[config.mk]
export PLATFORM = ihp-sg13g2
export DESIGN_NAME = led_band_fc_chain_setter
export DESIGN_NICKNAME = d
export VERILOG_FILES = /design/src/rtl/led_band_fc_chain_setter.sv
export SDC_FILE = /design/constraint.sdc
export NUM_CORES = 1
export LEC_CHECK = 0
export ABC_CLOCK_PERIOD_IN_PS = 3500
export BUFFER_PORTS_ARGS = -buffer_cell sg13g2_buf_2
export CORE_MARGIN = 25
export CORE_UTILIZATION = 40
export DETAILED_ROUTE_END_ITERATION = 8
export PLACE_DENSITY = 0.65
export SLEW_MARGIN = 20
export SYNTH_ARGS = -nofsm -noshare
export SYNTH_HDL_FRONTEND = slang
export SYNTH_SLANG_ARGS = --single-unit
[constraint.sdc]
create_clock -name clk -period 3.5 [get_ports clk]
set_input_delay 0 -clock clk [delete_from_list [all_inputs] [get_ports clk]]
set_output_delay 0 -clock clk [all_outputs]
set_load 0.01 [all_outputs]
[src/rtl/led_band_fc_chain_setter.sv]
// led_band_fc_chain_setter
// Function-control programmer for a daisy-chain of N_DRIVERS LED drivers.
// Per-driver FC words are staged in a shadow bank over a simple write port.
// When the sync module issues a FCWRTEN latch command, the shadow bank is
// copied into the active bank. The active bank is then shifted out on SOUT,
// farthest driver first and MSB first, one bit per SCLK rise. A following
// WRTFC latch command either completes the sequence (done) or, if bits are
// still outstanding, aborts it (err).
//
// Ports:
//   clk, rst_n          system clock, asynchronous active-low reset
//   SCLK, LAT           driver shift clock / latch line, sampled on clk
//   w_addr/w_data/w_enable  shadow-bank write (out-of-range addr ignored)
//   SOUT                serial FC data to the chain
//   en                  1 = normal data path owns SOUT, 0 = FC shift active
//   busy                FSM not idle
//   done / err          one-clk pulses: sequence complete / early WRTFC
//   pending             shadow holds writes not yet loaded into active
//
// Optional build macro LED_BAND_FC_STATUS_EN adds:
//   r_addr/r_data       registered read of an active word (1-clk latency)
//   err_cnt             saturating count of err pulses
//
// States:
//   state | meaning
//   IDLE  | normal data path owns SOUT, waiting for FCWRTEN
//   SHIFT | shifting active bank out, one bit per SCLK rise with LAT low
//   WAIT  | all bits shifted, SOUT holds bit 0, waiting for WRTFC
module led_band_fc_chain_setter #(
  parameter int FC_WIDTH      = 48,
  parameter int N_DRIVERS     = 4,
  parameter int FCWRTEN_SCLKS = 15,
  parameter int WRTFC_SCLKS   = 5,
  localparam int AW = (N_DRIVERS > 1) ? $clog2(N_DRIVERS) : 1
) (
  input  logic                clk,
  input  logic                rst_n,
  input  logic                SCLK,
  input  logic                LAT,
  input  logic [AW-1:0]       w_addr,
  input  logic [FC_WIDTH-1:0] w_data,
  input  logic                w_enable,
  output logic                SOUT,
  output logic                en,
  output logic                busy,
  output logic                done,
  output logic                err,
  output logic                pending
`ifdef LED_BAND_FC_STATUS_EN
  ,
  input  logic [AW-1:0]       r_addr,
  output logic [FC_WIDTH-1:0] r_data,
  output logic [7:0]          err_cnt
`endif
);

  localparam int TOTAL_BITS = N_DRIVERS * FC_WIDTH;
  localparam int BW         = (TOTAL_BITS > 1) ? $clog2(TOTAL_BITS) : 1;
  localparam int CMD_MAX    = (FCWRTEN_SCLKS > WRTFC_SCLKS) ? FCWRTEN_SCLKS : WRTFC_SCLKS;
  localparam int LCW        = $clog2(CMD_MAX + 2);
  localparam logic [BW-1:0] BIDX_TOP = BW'(TOTAL_BITS - 1);

  typedef enum logic [1:0] {
    IDLE  = 2'd0,
    SHIFT = 2'd1,
    WAIT  = 2'd2
  } state_t;

  state_t                state_q, state_d;
  logic                  sclk_q, lat_q;
  logic [LCW-1:0]        lat_cnt_q, lat_cnt_d;
  logic [BW-1:0]         bidx_q, bidx_d;
  logic [FC_WIDTH-1:0]   shadow_q [N_DRIVERS];
  logic [FC_WIDTH-1:0]   shadow_d [N_DRIVERS];
  logic [TOTAL_BITS-1:0] active_q, active_d;
  logic                  pending_q, pending_d;
  logic                  sout_q, sout_d;
  logic                  done_q, done_d;
  logic                  err_q, err_d;

  logic posedge_sclk, lat_fall, ev_fcwrten, ev_wrtfc, shift_edge, load, wr_ok;

  assign posedge_sclk = SCLK & ~sclk_q;
  assign lat_fall     = lat_q & ~LAT;
  // lat_cnt_q still holds the full count on the falling-edge clk; it clears after.
  assign ev_fcwrten   = lat_fall && (lat_cnt_q == LCW'(FCWRTEN_SCLKS));
  assign ev_wrtfc     = lat_fall && (lat_cnt_q == LCW'(WRTFC_SCLKS));
  assign shift_edge   = posedge_sclk & ~LAT;
  assign wr_ok        = w_enable && (32'(w_addr) < N_DRIVERS);

  always_comb begin
    lat_cnt_d = '0;
    if (LAT) begin
      lat_cnt_d = lat_cnt_q;
      if (posedge_sclk && (lat_cnt_q != '1)) lat_cnt_d = lat_cnt_q + LCW'(1);
    end
  end

  always_comb begin
    state_d   = state_q;
    bidx_d    = bidx_q;
    active_d  = active_q;
    shadow_d  = shadow_q;
    pending_d = pending_q;
    done_d    = 1'b0;
    err_d     = 1'b0;
    load      = 1'b0;

    // LAT events take priority over SCLK shifting.
    case (state_q)
      IDLE: begin
        if (ev_fcwrten) begin
          load    = 1'b1;
          state_d = SHIFT;
        end
      end
      SHIFT: begin
        if (ev_wrtfc) begin
          err_d   = 1'b1;
          state_d = IDLE;
        end else if (ev_fcwrten) begin
          load = 1'b1;
        end else if (shift_edge) begin
          if (bidx_q == '0) state_d = WAIT;
          else              bidx_d  = bidx_q - BW'(1);
        end
      end
      WAIT: begin
        if (ev_wrtfc) begin
          done_d  = 1'b1;
          state_d = IDLE;
        end else if (ev_fcwrten) begin
          load    = 1'b1;
          state_d = SHIFT;
        end
      end
      default: state_d = IDLE;
    endcase

    // Load copies the pre-write shadow; a same-cycle write survives in shadow
    // and keeps pending set.
    if (load) begin
      for (int d = 0; d < N_DRIVERS; d++) active_d[d*FC_WIDTH +: FC_WIDTH] = shadow_q[d];
      bidx_d    = BIDX_TOP;
      pending_d = 1'b0;
    end
    if (wr_ok) begin
      shadow_d[w_addr] = w_data;
      pending_d        = 1'b1;
    end

    sout_d = (state_q == IDLE) ? 1'b0 : active_q[bidx_q];
  end

  always_ff @(posedge clk or negedge rst_n) begin
    if (!rst_n) begin
      state_q   <= IDLE;
      sclk_q    <= 1'b0;
      lat_q     <= 1'b0;
      lat_cnt_q <= '0;
      bidx_q    <= '0;
      active_q  <= '0;
      for (int d = 0; d < N_DRIVERS; d++) shadow_q[d] <= '0;
      pending_q <= 1'b0;
      sout_q    <= 1'b0;
      done_q    <= 1'b0;
      err_q     <= 1'b0;
    end else begin
      state_q   <= state_d;
      sclk_q    <= SCLK;
      lat_q     <= LAT;
      lat_cnt_q <= lat_cnt_d;
      bidx_q    <= bidx_d;
      active_q  <= active_d;
      shadow_q  <= shadow_d;
      pending_q <= pending_d;
      sout_q    <= sout_d;
      done_q    <= done_d;
      err_q     <= err_d;
    end
  end

  assign SOUT    = sout_q;
  assign en      = (state_q == IDLE);
  assign busy    = (state_q != IDLE);
  assign done    = done_q;
  assign err     = err_q;
  assign pending = pending_q;

`ifdef LED_BAND_FC_STATUS_EN
  logic [FC_WIDTH-1:0] r_data_q, r_data_d;
  logic [7:0]          err_cnt_q, err_cnt_d;

  always_comb begin
    r_data_d = '0;
    for (int d = 0; d < N_DRIVERS; d++)
      if (r_addr == AW'(d)) r_data_d = active_q[d*FC_WIDTH +: FC_WIDTH];
    err_cnt_d = err_cnt_q;
    if (err_d && (err_cnt_q != 8'hFF)) err_cnt_d = err_cnt_q + 8'd1;
  end

  always_ff @(posedge clk or negedge rst_n) begin
    if (!rst_n) begin
      r_data_q  <= '0;
      err_cnt_q <= '0;
    end else begin
      r_data_q  <= r_data_d;
      err_cnt_q <= err_cnt_d;
    end
  end

  assign r_data  = r_data_q;
  assign err_cnt = err_cnt_q;
`endif

endmodule

# == Yosys cells after proc, flatten, opt, wreduce, memory -nomap -nowiden ==
# Cells that the tools add are included.
# classes
addsub,2
multipliers,0
div,0
n_lt_le_gt_ge,3
eq_ne,12
shifts,0
mux,29
bitwise_logic,6
reduce_logical,13
# ops
op,n
bitwise mux 192 bit,1
demux 48 bit (select 2 bit),1
2-to-1 mux 48 bit,1
2-to-1 mux 8 bit,6
2-to-1 mux 2 bit,6
2-to-1 mux 5 bit,2
less-than comparator 8 x 9 -> 1 bit (second input constant),1
2-to-1 mux 1 bit,9
!= test 3 bit (second input constant),3
binary-select mux 1 bit (select 8 bit),1
zero test 8 bit,1
nonzero test 2 bit,4
subtractor 8 x 1 -> 8 bit (second input constant),1
!= test 2 x 1 -> 1 bit (second input constant),3
one-hot mux 2 bit (3 select lines),1
adder 5 x 1 -> 5 bit (second input constant),1
equality test 5 x 3 -> 1 bit (second input constant),1
equality test 5 x 4 -> 1 bit (second input constant),1
!= test 5 bit (second input constant),1
AND reduction 5 bit,1
logical AND 1 bit,4
AND 1 bit,3
>= comparator 3 bit (second input constant),1
less-than comparator 3 x 1 -> 1 bit (second input constant),1
9 further kinds,10
# totals
ff_bits,405
latchBits,0
mem_bits_rw,0
mem_bits_ro,0
in_bits,55
out_inout_bits,6
word_cells,79
memories,0

# == Logic depth before layout (Yosys ltp) ==
# Gate-level depths: netlist of run 1.
# depth
depth_word,8
mapped_depth,10
depth_no_buf,7

# == Worst setup path before layout of run 1 ==
# Ideal clock, no wire load.
# synth_timing
path_kind,flip-flop to flip-flop
from,register bidx_q[0]
to,register sout_q (netlist: SOUT)
setup_ps,125
arrival_ps,1091
required_ps,3375
slack_ps,2284
path_stages_with_launch,9
path_buffers,2
synth_period_minus_slack_ps,1216
cell_sequence,dfrbpq_1 buf_8 buf_16 mux4_1 nand4_1 nand3_1 or4_1 a221oi_1 o21ai_1
# synth_via
elab_chain_len,3
# synth_rtl
item,line_no,rtl
from (decl),72,"logic [BW-1:0] bidx_q, bidx_d;"
from (signal assigned),173,bidx_q <= bidx_d;
binary-select mux 1 bit (select 8 bit),152,sout_d = (state_q == IDLE) ? 1'b0 : active_q[bidx_q];
2-to-1 mux 1 bit (not written as such),152,
2-to-1 mux 1 bit,152,
named net sout_d,77,"logic sout_q, sout_d;"
to (signal assigned),177,sout_q <= sout_d;
to (decl),77,
# The timed path passes the listed nets, and every way through them passes these cells. The select of a mux whose other input is x is not followed.
# A chain may end at the register's enable or synchronous reset.

==> results of run 1 <==
## worst max-delay path: cells and delay by family
family / cells / cell delay [ns]
buf+inv: 5 / 1.16
simple gates: 1 / 0.81
mux: 1 / 0.23
## cells in the mapped netlist (all sizes together)
cell type	count
nor3	12
dfrbpq	405
xnor2	5
nand3	21
nand4	8
nor4	4
mux2	394
mux4	26
nand3b	1
nor2	19
nor2b	7
a221oi	19
xor2	3
buf	75
or4	1
a21o	6
o21ai	42
a21oi	6
nand2	25
and4	3
nand2b	42
inv	13
a22oi	3
and2	4
and3	1
or2	3
## power by group
group / switching, mW / internal [mW]
logic: 0.164 / 0.270
registers: 0.150 / 6.75
clock network: 1.36 / 2.72
total: 1.67 / 9.73
## registers in the layout, summed over array words and instances (netlist names)
name,cells
state_q,2
pending,1
lat_cnt_q,5
sclk_q,1
SOUT,1
bidx_q,8
active_q,192
shadow_q,192
err,1
lat_q,1
done,1
## metrics by stage
step | power [mW] | instance area [um2] | setup WS (ns) | std cells
final | 11.4 | 36000 | 1.47 | 1414
after global routing | 11.7 | 36000 | 1.29 | 1414
after CTS | 11.4 | 36000 | 1.41 | 1414
after detailed placement | 7.35 | 32100 | 1.44 | 1296
after global placement | 7.33 | 32100 | 1.46 | 1296
after floorplan | 7.13 | 31700 | 2.28 | 1148
## per-layer routing
metal	up-vias	track usage
Metal5	-	0
Metal2	4578	0.141
Metal3	81	0.109
Metal1	5019	-
Metal4	3	0
## worst max-delay path by stage
stage	from	to	slack, ns	depth (start not counted)
2_1_floorplan	bidx_q[0]	SOUT	2.28	8
3_3_place_gp	w_enable	shadow_q[70]	1.46	6
3_5_place_dp	w_enable	shadow_q[71]	1.44	6
4_1_cts	w_enable	shadow_q[63]	1.41	7
5_1_grt	w_enable	shadow_q[70]	1.29	7
6_report	w_enable	shadow_q[63]	1.47	7
## layout make-up
type / instances / area (um2)
Inverter: 13 / 72.6
Timing Repair Buffer: 275 / 2590
Sequential cell: 405 / 19800
Clock buffer: 66 / 2970
Fill cell: 4219 / 42600
Multi-Input combinational cell: 655 / 10500
## cells by family (layout without fill, tap and decap cells)
kind of cell / after synthesis / count (layout) / share of synthesized area
multiplexers: 420 / 420 / 0.257
flip-flops: 405 / 405 / 0.626
buffers and inverters: 88 / 354 / 0.0433
AND/OR/NAND/NOR: 151 / 151 / 0.0440
AO/OA/AOI/OAI: 76 / 76 / 0.0259
XOR/XNOR: 8 / 8 / 0.00367
==> results.ini, run 1 <==
[outcome]
outcome = completed

[routing]
ant_nets = 0
wl_metal2_um = 26700
vias = 9681
drc = 0
dr_wl_metal3_um = 25200
drtIter0Drc = 369
routedWlPerCell_um = 37.1
route.metal4.wl_um = 464
totalWireLength_um = 52400
first_pass_iters = 4
vias_per_cell = 6.85
top_layer = Metal5

[timing]
rsz0062_at_grt = no
setup_violations = 0
finalMaxSlewViolations = 0
tightest_slew_ns = 1.06
hold_ws_ns = 0.0917
setup_tns_ns = 0
relSlewSlack = 0.578
drv_fanout = 0
fmaxAchievable_mhz = 492
period_share = 0.581
fin_skew_ns = 0.00817
fin_crit_ns = 2.03
hold_viol = 0

[synth]
synthTopCellsByArea = dfrbpq_1 63%, mux2_1 23%, mux4_1 3.1%, buf_8 2.7%, o21ai_1 1.2%
ys_ff_latch = 405
synth.cell_area_um2 = 31700
synth_top_area_share = 0.626
synth_top_area_cell = dfrbpq_1
avgSynthCellArea_um2 = 27.6
syn-num-nets = 1203
ys_seq_area_frac = 0.626
synth_cell_types = 37
ys_warn_count = 1
synthCells = 1148

[global_route]
antenna_found_initial = 0
grt-ovfl-total = 0
grt_pass1_wl_um = 80400
grt_usage = 0.0619
grt_pass1_vias = 10878
grt_max_degree = 9

[clock_network]
post-cts-setup-buffer-count = 0
cts.sink_count = 405
tritoncts = done
hold_buffers = 52
numCtsBuffers = 60
cts_root_buffer = buf_16
h-tree-depth = 3
cts_buffer_depth = 3
ctsResizeCount = 0
clock_latency_ns = 0.29
clkTransAtPathRegs_ns = 0.02

[floorplan]
ios = 61
num_rows = 74
fp.dieH_um = 331
die_w_um = 331
dieArea_um2 = 110000
tapCellCount = 0
start_util = 0.403
core_um2 = 78500

[critical_path]
endpoint_kind = register
critical-path-max-stage-delay_ns = 0.81
cp_data_arrival_time_ns = 2.20
r2r-start = lat_cnt_q[0]
cp_slowest_cell = nor3_1
required_ns = 3.67
r2r_cells = 8
ff2ff_setup_slack_ns = 1.55
r2r_end = active_q[2]
critical_path.cell_chain = dlygate4sd3_1 -> buf_2 -> inv_1 -> nor3_1 -> buf_2 -> buf_1 -> mux2_1
cp_max_fo = 8
cp-start-kind = input port
crit_top_cell = buf_2
crit_type = in2reg

[cells_and_area]
syn_to_final_growth_pct = 13.5
final_common_cell = dfrbpq_1
drive_gt1_frac = 0.101
fin_util = 0.458
antenna_cells = 0
layout_common_cells = 405 x dfrbpq_1, 394 x mux2_1, 156 x buf_1
fin_nets = 1465

[job]
maxCapViolations = 0

[placed_design]
port_buffers = 60
gp_congestion = 0.472
place_hpwl_um = 39800

[power]
power_leakage_nw = 2960
powerDensity_nw_per_um2 = 317
peakVddDrop_uv = 4750

[worst_hold_path]
holdCritStartpoint = w_addr[1]
min_path_type = in2reg
min_to = shadow_q[9]
hold_depth = 3

(Power assumes the default switching activity.)
==> inputs of run 2 (changes only) <==
--- a/config.mk
+++ b/config.mk
@@ -5,12 +5,13 @@
 export SDC_FILE = /design/constraint.sdc
 export NUM_CORES = 1
 export LEC_CHECK = 0
-export ABC_CLOCK_PERIOD_IN_PS = 3500
+export ABC_AREA = 1
+export ABC_CLOCK_PERIOD_IN_PS = 1800
 export BUFFER_PORTS_ARGS = -buffer_cell sg13g2_buf_2
 export CORE_MARGIN = 25
 export CORE_UTILIZATION = 40
 export DETAILED_ROUTE_END_ITERATION = 8
-export PLACE_DENSITY = 0.65
+export PLACE_DENSITY = 0.67
 export SLEW_MARGIN = 20
 export SYNTH_ARGS = -nofsm -noshare
 export SYNTH_HDL_FRONTEND = slang
==> constraint.sdc (replaced) <==
create_clock -name clk -period 1.8 [get_ports clk]
set_input_delay 0 -clock clk [delete_from_list [all_inputs] [get_ports clk]]
set_output_delay 0 -clock clk [all_outputs]
set_load 0.01 [all_outputs]
==> run 2 against run 1 <==
  * Via count up 27%
  * Critical path depth up 1
  * Combinational power grew 75%
  * Clock-buffer cell count stayed put
  * Non-clock buffer count increased by 80
  * Wire length rose by 13%
  * Sequential share of layout area down 1.3 points
  * Design area increased by 2.5%
  * Clock power rose by 94%
  * Sequential power up 91%
==> results.ini, run 2 <==
[global_route]
grt_pass1_wl_um = 91500  ; +14%
grt-ovfl-total = 0  ; unchanged
antenna_found_initial = 0  ; unchanged
grt_pass1_vias = 13241  ; +22%
grt_max_degree = 9  ; unchanged
grt_usage = 0.0709  ; +0.00897

[synth]
avgSynthCellArea_um2 = 19.5  ; -29%
ys_seq_area_frac = 0.633  ; +0.00649
ys_ff_latch = 405  ; unchanged
yosys_most_used_dff = dfrbpq_1
synthTopCellsByArea = dfrbpq_1 63%, mux2_1 9.7%, nand2_1 7.1%, o21ai_1 6.9%, nand3_1 3.1%
synth_cell_types = 27  ; -27%
synth_top_area_share = 0.633  ; +0.00649
synth.cell_area_um2 = 31400  ; -1.0%
synth_commonest_cells = 405 x dfrbpq_1, 305 x nand2_1, 238 x o21ai_1, 168 x mux2_1, 107 x nand3_1
synth_most_common_cell = dfrbpq_1
ys_warn_count = 1  ; unchanged
synth_top_area_cell = dfrbpq_1
synthCells = 1611  ; +40%
syn-num-nets = 1666  ; +38%

[clock_network]
tritoncts = done
cts_root_buffer = buf_16
clock_latency_ns = 0.28  ; about the same
cts_buffer_depth = 3  ; unchanged
h-tree-depth = 3  ; unchanged
cts.sink_count = 405  ; unchanged
numCtsBuffers = 60  ; unchanged
clkTransAtPathRegs_ns = 0.02  ; about the same

[timing]
period_share = 0.895
fin_skew_ns = 0.00637  ; -0.00180 ns
rsz0062_at_grt = no
tightest_slew_ns = 0.572  ; -0.485 ns
setup_violations = 0  ; unchanged
fin_crit_ns = 1.61
relSlewSlack = 0.772  ; +0.193
setup_tns_ns = 0  ; unchanged
finalMaxSlewViolations = 0  ; unchanged
finalWorstSetupSlack_ns = 0.189  ; -1.28 ns
drv_fanout = 0  ; unchanged
fmaxAchievable_mhz = 621
hold_ws_ns = 0.158  ; +0.0663 ns
hold_viol = 0  ; unchanged

[routing]
vias = 12305  ; +27%
drtIter0Drc = 642  ; +74%
drc = 0  ; unchanged
totalWireLength_um = 59100  ; +13%
routedWlPerCell_um = 30.7  ; -17%
ant_nets = 0  ; unchanged
first_pass_iters = 5  ; +1
vias_per_cell = 6.39  ; -6.7%

[floorplan]
die_w_um = 330  ; -0.44%
dieArea_um2 = 109000  ; -0.87%
num_rows = 73  ; -1.4%
tapCellCount = 0  ; unchanged
core_um2 = 77100  ; -1.9%
fp.dieH_um = 330  ; -0.44%
ios = 61  ; unchanged
start_util = 0.407  ; +0.00342

[critical_path]
crit_top_cell = buf_4
r2r-start = lat_cnt_q[1]
r2r_cells = 8  ; unchanged
path_depth = 8  ; +1
critical_path.cell_chain = inv_1 -> nor4_2 -> nand2_1 -> nor2_1 -> buf_4 -> buf_2 -> buf_4 -> mux2_1
critical-path-max-stage-delay_ns = 0.24  ; -0.57 ns
cp_data_arrival_time_ns = 1.77  ; -0.43 ns
endpoint_kind = register
r2r_end = active_q[56]
cp_num_buf_inv = 4  ; -1
required_ns = 1.96  ; -1.71 ns
cp-start-kind = register
cp_slowest_cell = nor4_2
cp-startpoint = lat_cnt_q[1]
cp_max_fo = 8  ; unchanged
crit_family = buffers and inverters
ff2ff_setup_slack_ns = 0.19  ; -1.36 ns
worstSetupEndpoint = active_q[56]
crit_type = reg2reg

[placed_design]
dp_slack_ns = 0.192  ; -1.25 ns
place_area_um2 = 33000  ; +2.8%
dp_cells = 1810  ; +40%
gp_congestion = 0.492  ; +4.2%
port_buffers = 60  ; unchanged
place_hpwl_um = 45500  ; +14%

[outcome]
outcome = completed

[cells_and_area]
layout_common_cells = 404 x dfrbpq_1, 305 x nand2_1, 238 x o21ai_1
drive_gt1_frac = 0.0955  ; -0.00565
nFillCells = 4298  ; +1.9%
design_area_um2 = 36800  ; +2.5%
fin_nets = 1978  ; +35%
stdcell_count = 1927  ; +36%
reg.largest.list = active_q x192, shadow_q x192, bidx_q x8
register_area_um2 = 19800  ; about the same
final_common_cell = dfrbpq_1
multi_input_area_um2 = 10100  ; -3.2%
antenna_cells = 0  ; unchanged
fin_util = 0.478  ; +0.0202
syn_to_final_growth_pct = 17.5

[job]
maxCapViolations = 0  ; unchanged

[power]
totalPowerFinal_mw = 21.8  ; +91%
powerDensity_nw_per_um2 = 592  ; +87%
peakVddDrop_uv = 7740  ; +63%
power_leakage_nw = 2770  ; -6.2%

[worst_hold_path]
min_path_type = in2reg

## run 2: worst min path at each step
stage | slack [ns] | from | to | cells after the start
finish | 0.16 | w_addr[1] | shadow_q[76] | 3
global route | 0.15 | SCLK | sclk_q | 2
CTS | 0.12 | w_addr[1] | shadow_q[77] | 3
detailed placement | 0.1 | SCLK | sclk_q | 1
global placement | 0.10 | SCLK | sclk_q | 1
floorplan | 0.03 | LAT | lat_q | 0
## run 2: timing repair
item,in CTS,in global routing
gates resized for setup,0,1
endpoints found under the hold margin,200,0
hold buffers,51,0
setup buffers,0,0
setup endpoints to repair,0,1
## run 2: report_power, final
part | internal, mW | switching, mW | total [mW]
combinational | 0.314 | 0.443 | 0.758
sequential | 12.9 | 0.268 | 13.2
clock | 5.28 | 2.59 | 7.88
## run 2: layout make-up
cell class | instances | area share
clock buffer | 66 | 0.0807
timing repair buffer | 355 | 0.0914
inverter | 96 | 0.0143
sequential | 405 | 0.539
multi-input combinational | 1005 | 0.275
## run 2: layer usage
| metal | GRT usage | routed length [um] | part of all wire |
|---|---|---|---|
| Metal2 | 0.166 | 30400 | 0.51 |
| Metal3 | 0.121 | 27900 | 0.47 |
| Metal4 | 0.000433 | 868 | 0.015 |
| Metal5 | 0 | 3 | 0.000051 |
## run 2: cells by family after synthesis
group / after synthesis / synth area share
AOI/OAI and AO/OA: 313 / 0.0915
xor gates and xnor gates: 1 / 0.000463
buffers and inverters: 201 / 0.0441
DFF: 405 / 0.633
muxes: 168 / 0.0972
and+or+nand+nor: 523 / 0.134
## run 2: worst min-delay path: stages
cell and delay, ns:
buf_2 0.07, nand3_1 0.24, o21ai_1 0.09
==> inputs of run 3 (changes only) <==
--- a/config.mk
+++ b/config.mk
@@ -8,6 +8,7 @@
 export ABC_AREA = 1
 export ABC_CLOCK_PERIOD_IN_PS = 1800
 export BUFFER_PORTS_ARGS = -buffer_cell sg13g2_buf_2
+export CAP_MARGIN = 20
 export CORE_MARGIN = 25
 export CORE_UTILIZATION = 40
 export DETAILED_ROUTE_END_ITERATION = 8
==> constraint.sdc (replaced) <==
create_clock -name clk -period 1.8 [get_ports clk]
set_input_delay 0.18 -clock clk [delete_from_list [all_inputs] [get_ports clk]]
set_output_delay 0.18 -clock clk [all_outputs]
set_load 0.01 [all_outputs]
==> run 3 against run 2 <==
  * Sequential power about the same
  * Clock-buffer cell count unchanged
  * Largest power group unchanged
  * Register-to-register slack worse by 0.04 ns
  * Non-clock buffer count down 40
  * Setup slack worse by 0.072 ns
==> results.ini, run 3 (synthesis gave the netlist of run 2 again) <==
[cells_and_area]
reg.largest.list = active_q x192, shadow_q x192, bidx_q x8
register_area_um2 = 19800  ; about the same
multi_input_area_um2 = 10100  ; about the same
antenna_cells = 0  ; unchanged
layout_common_cells = 405 x dfrbpq_1, 305 x nand2_1, 238 x o21ai_1
design_area_um2 = 36100  ; -2.0%
final_common_cell = dfrbpq_1
nFillCells = 4312  ; +0.33%
stdcell_count = 1887  ; -2.1%
fin_nets = 1938  ; -2.0%
syn_to_final_growth_pct = 15.1
drive_gt1_frac = 0.0970  ; +0.00149
fin_util = 0.468  ; -0.00977

[worst_hold_path]
holdCritStartpoint = w_enable
hold_depth = 2  ; -1
min_path_type = in2reg
min_to = pending

[critical_path]
cp_data_arrival_time_ns = 1.85  ; +0.08 ns
critical-path-max-stage-delay_ns = 0.36  ; +0.12 ns
r2r_cells = 15  ; +7
ff2ff_setup_slack_ns = 0.15  ; -0.04 ns
required_ns = 1.96  ; about the same
cp_slowest_cell = dlygate4sd3_1
r2r-start = bidx_q[0]
r2r_end = SOUT
critical_path.cell_chain = dlygate4sd3_1 -> buf_2 -> inv_1 -> and3_1 -> nand2_1 -> nor2_1 -> buf_4 -> buf_2 -> buf_1 -> mux2_1
cp_max_fo = 8  ; unchanged
endpoint_kind = register
cp-start-kind = input port
crit_top_cell = buf_2
cp-startpoint = LAT
crit_type = in2reg

[power]
power_leakage_nw = 2810  ; +1.3%
peakVddDrop_uv = 11600  ; +50%
powerDensity_nw_per_um2 = 604  ; +2.0%
totalPowerFinal_mw = 21.8  ; about the same

[placed_design]
dp_slack_ns = 0.186  ; -0.00647 ns
gp_congestion = 0.491  ; -0.18%
dp_cells = 1819  ; +0.50%
port_buffers = 60  ; unchanged
place_area_um2 = 33100  ; +0.14%
place_hpwl_um = 45300  ; -0.56%

[timing]
hold_viol = 0  ; unchanged
tightest_slew_ns = 0.530  ; -0.0419 ns
drv_fanout = 0  ; unchanged
fin_skew_ns = 0.00783  ; +0.00147 ns
fmaxAchievable_mhz = 594  ; -4.3%
period_share = 0.935  ; +0.0402
setup_tns_ns = 0  ; unchanged
hold_ws_ns = 0.0841  ; -0.0739 ns
fin_crit_ns = 1.68  ; +0.0723 ns
finalWorstSetupSlack_ns = 0.117  ; -0.0723 ns
rsz0062_at_grt = no
relSlewSlack = 0.789  ; +0.0167
finalMaxSlewViolations = 0  ; unchanged
setup_violations = 0  ; unchanged

[global_route]
grt_pass1_vias = 12826  ; -3.1%
grt_pass1_wl_um = 90400  ; -1.3%
grt-ovfl-total = 0  ; unchanged
grt_usage = 0.0709  ; about the same
grt_max_degree = 9  ; unchanged
antenna_found_initial = 0  ; unchanged

[floorplan]
tapCellCount = 0  ; unchanged
num_rows = 73  ; unchanged
start_util = 0.407  ; unchanged
core_um2 = 77100  ; unchanged
die_w_um = 330  ; unchanged
ios = 61  ; unchanged
fp.dieH_um = 330  ; unchanged
dieArea_um2 = 109000  ; unchanged

[routing]
routedWlPerCell_um = 31.2  ; +1.8%
vias_per_cell = 6.46  ; +1.1%
dr_wl_metal3_um = 27200  ; -2.5%
route.metal4.wl_um = 918  ; +5.8%
totalWireLength_um = 58900  ; -0.36%
wl_metal2_um = 30700  ; +1.2%
vias = 12183  ; -0.99%
drtIter0Drc = 561  ; -13%
drc = 0  ; unchanged
ant_nets = 0  ; unchanged
first_pass_iters = 4  ; -1

[clock_network]
clkTransAtPathRegs_ns = 0.02  ; about the same
tritoncts = done
cts_buffer_depth = 3  ; unchanged
numCtsBuffers = 60  ; unchanged
cts.sink_count = 405  ; unchanged
cts_root_buffer = buf_16
clock_latency_ns = 0.28  ; about the same
h-tree-depth = 3  ; unchanged

[job]
maxCapViolations = 0  ; unchanged

[outcome]
outcome = completed

[run 3: cell count changes in the layout (fill, tap and decap cells not counted), moves of 2 or more]
cell	before	now
buf_8	8	6
buf_1	201	211
dlygate4sd3_1	51	2
buf_4	7	9
[run 3: how the worst max path moves through the flow]
stage	endpoint	cells past startpoint	slack, ns
final	active_q[35]	10	0.12
after global routing	SOUT	13	0.007
after CTS	active_q[35]	10	0.16
after detailed placement	SOUT	13	0.19
after global placement	SOUT	13	0.22
after floorplan	active_q[130]	8	0.58
[run 3: critical path: cells and delay by family]
kind / cells / cell delay, ns
buffers and inverters: 6 / 1.10
AND/OR/NAND/NOR: 3 / 0.36
multiplexers: 1 / 0.21
[run 3: layout make-up]
| class | count | share of cell area |
|---|---|---|
| sequential | 405 | 0.550 |
| multi-input combinational | 1005 | 0.281 |
| clock buffer | 66 | 0.0824 |
| timing repair buffer | 315 | 0.0723 |
| inverter | 96 | 0.0146 |
[run 3: layer usage]
layer	up-vias	track usage	part of all wire
Metal1	6287	-	-
Metal2	5752	0.171	0.52
Metal3	142	0.118	0.46
Metal4	2	0	0.016
Metal5	-	0	0.00081
[run 3: what timing repair did]
action / 4_1_cts / 5_1_grt
setup endpoints to repair: 0 / 1
gates resized for setup: 0 / 1
endpoints found under the hold margin: 2 / 0
setup buffers: 0 / 0
hold buffers: 2 / 0
[run 3: report_power, final]
part / total [mW] / internal, mW / switching, mW
Combinational: 0.697 / 0.259 / 0.438
Clock: 7.91 / 5.28 / 2.63
Sequential: 13.2 / 12.9 / 0.282
Total: 21.8 / 18.5 / 3.35
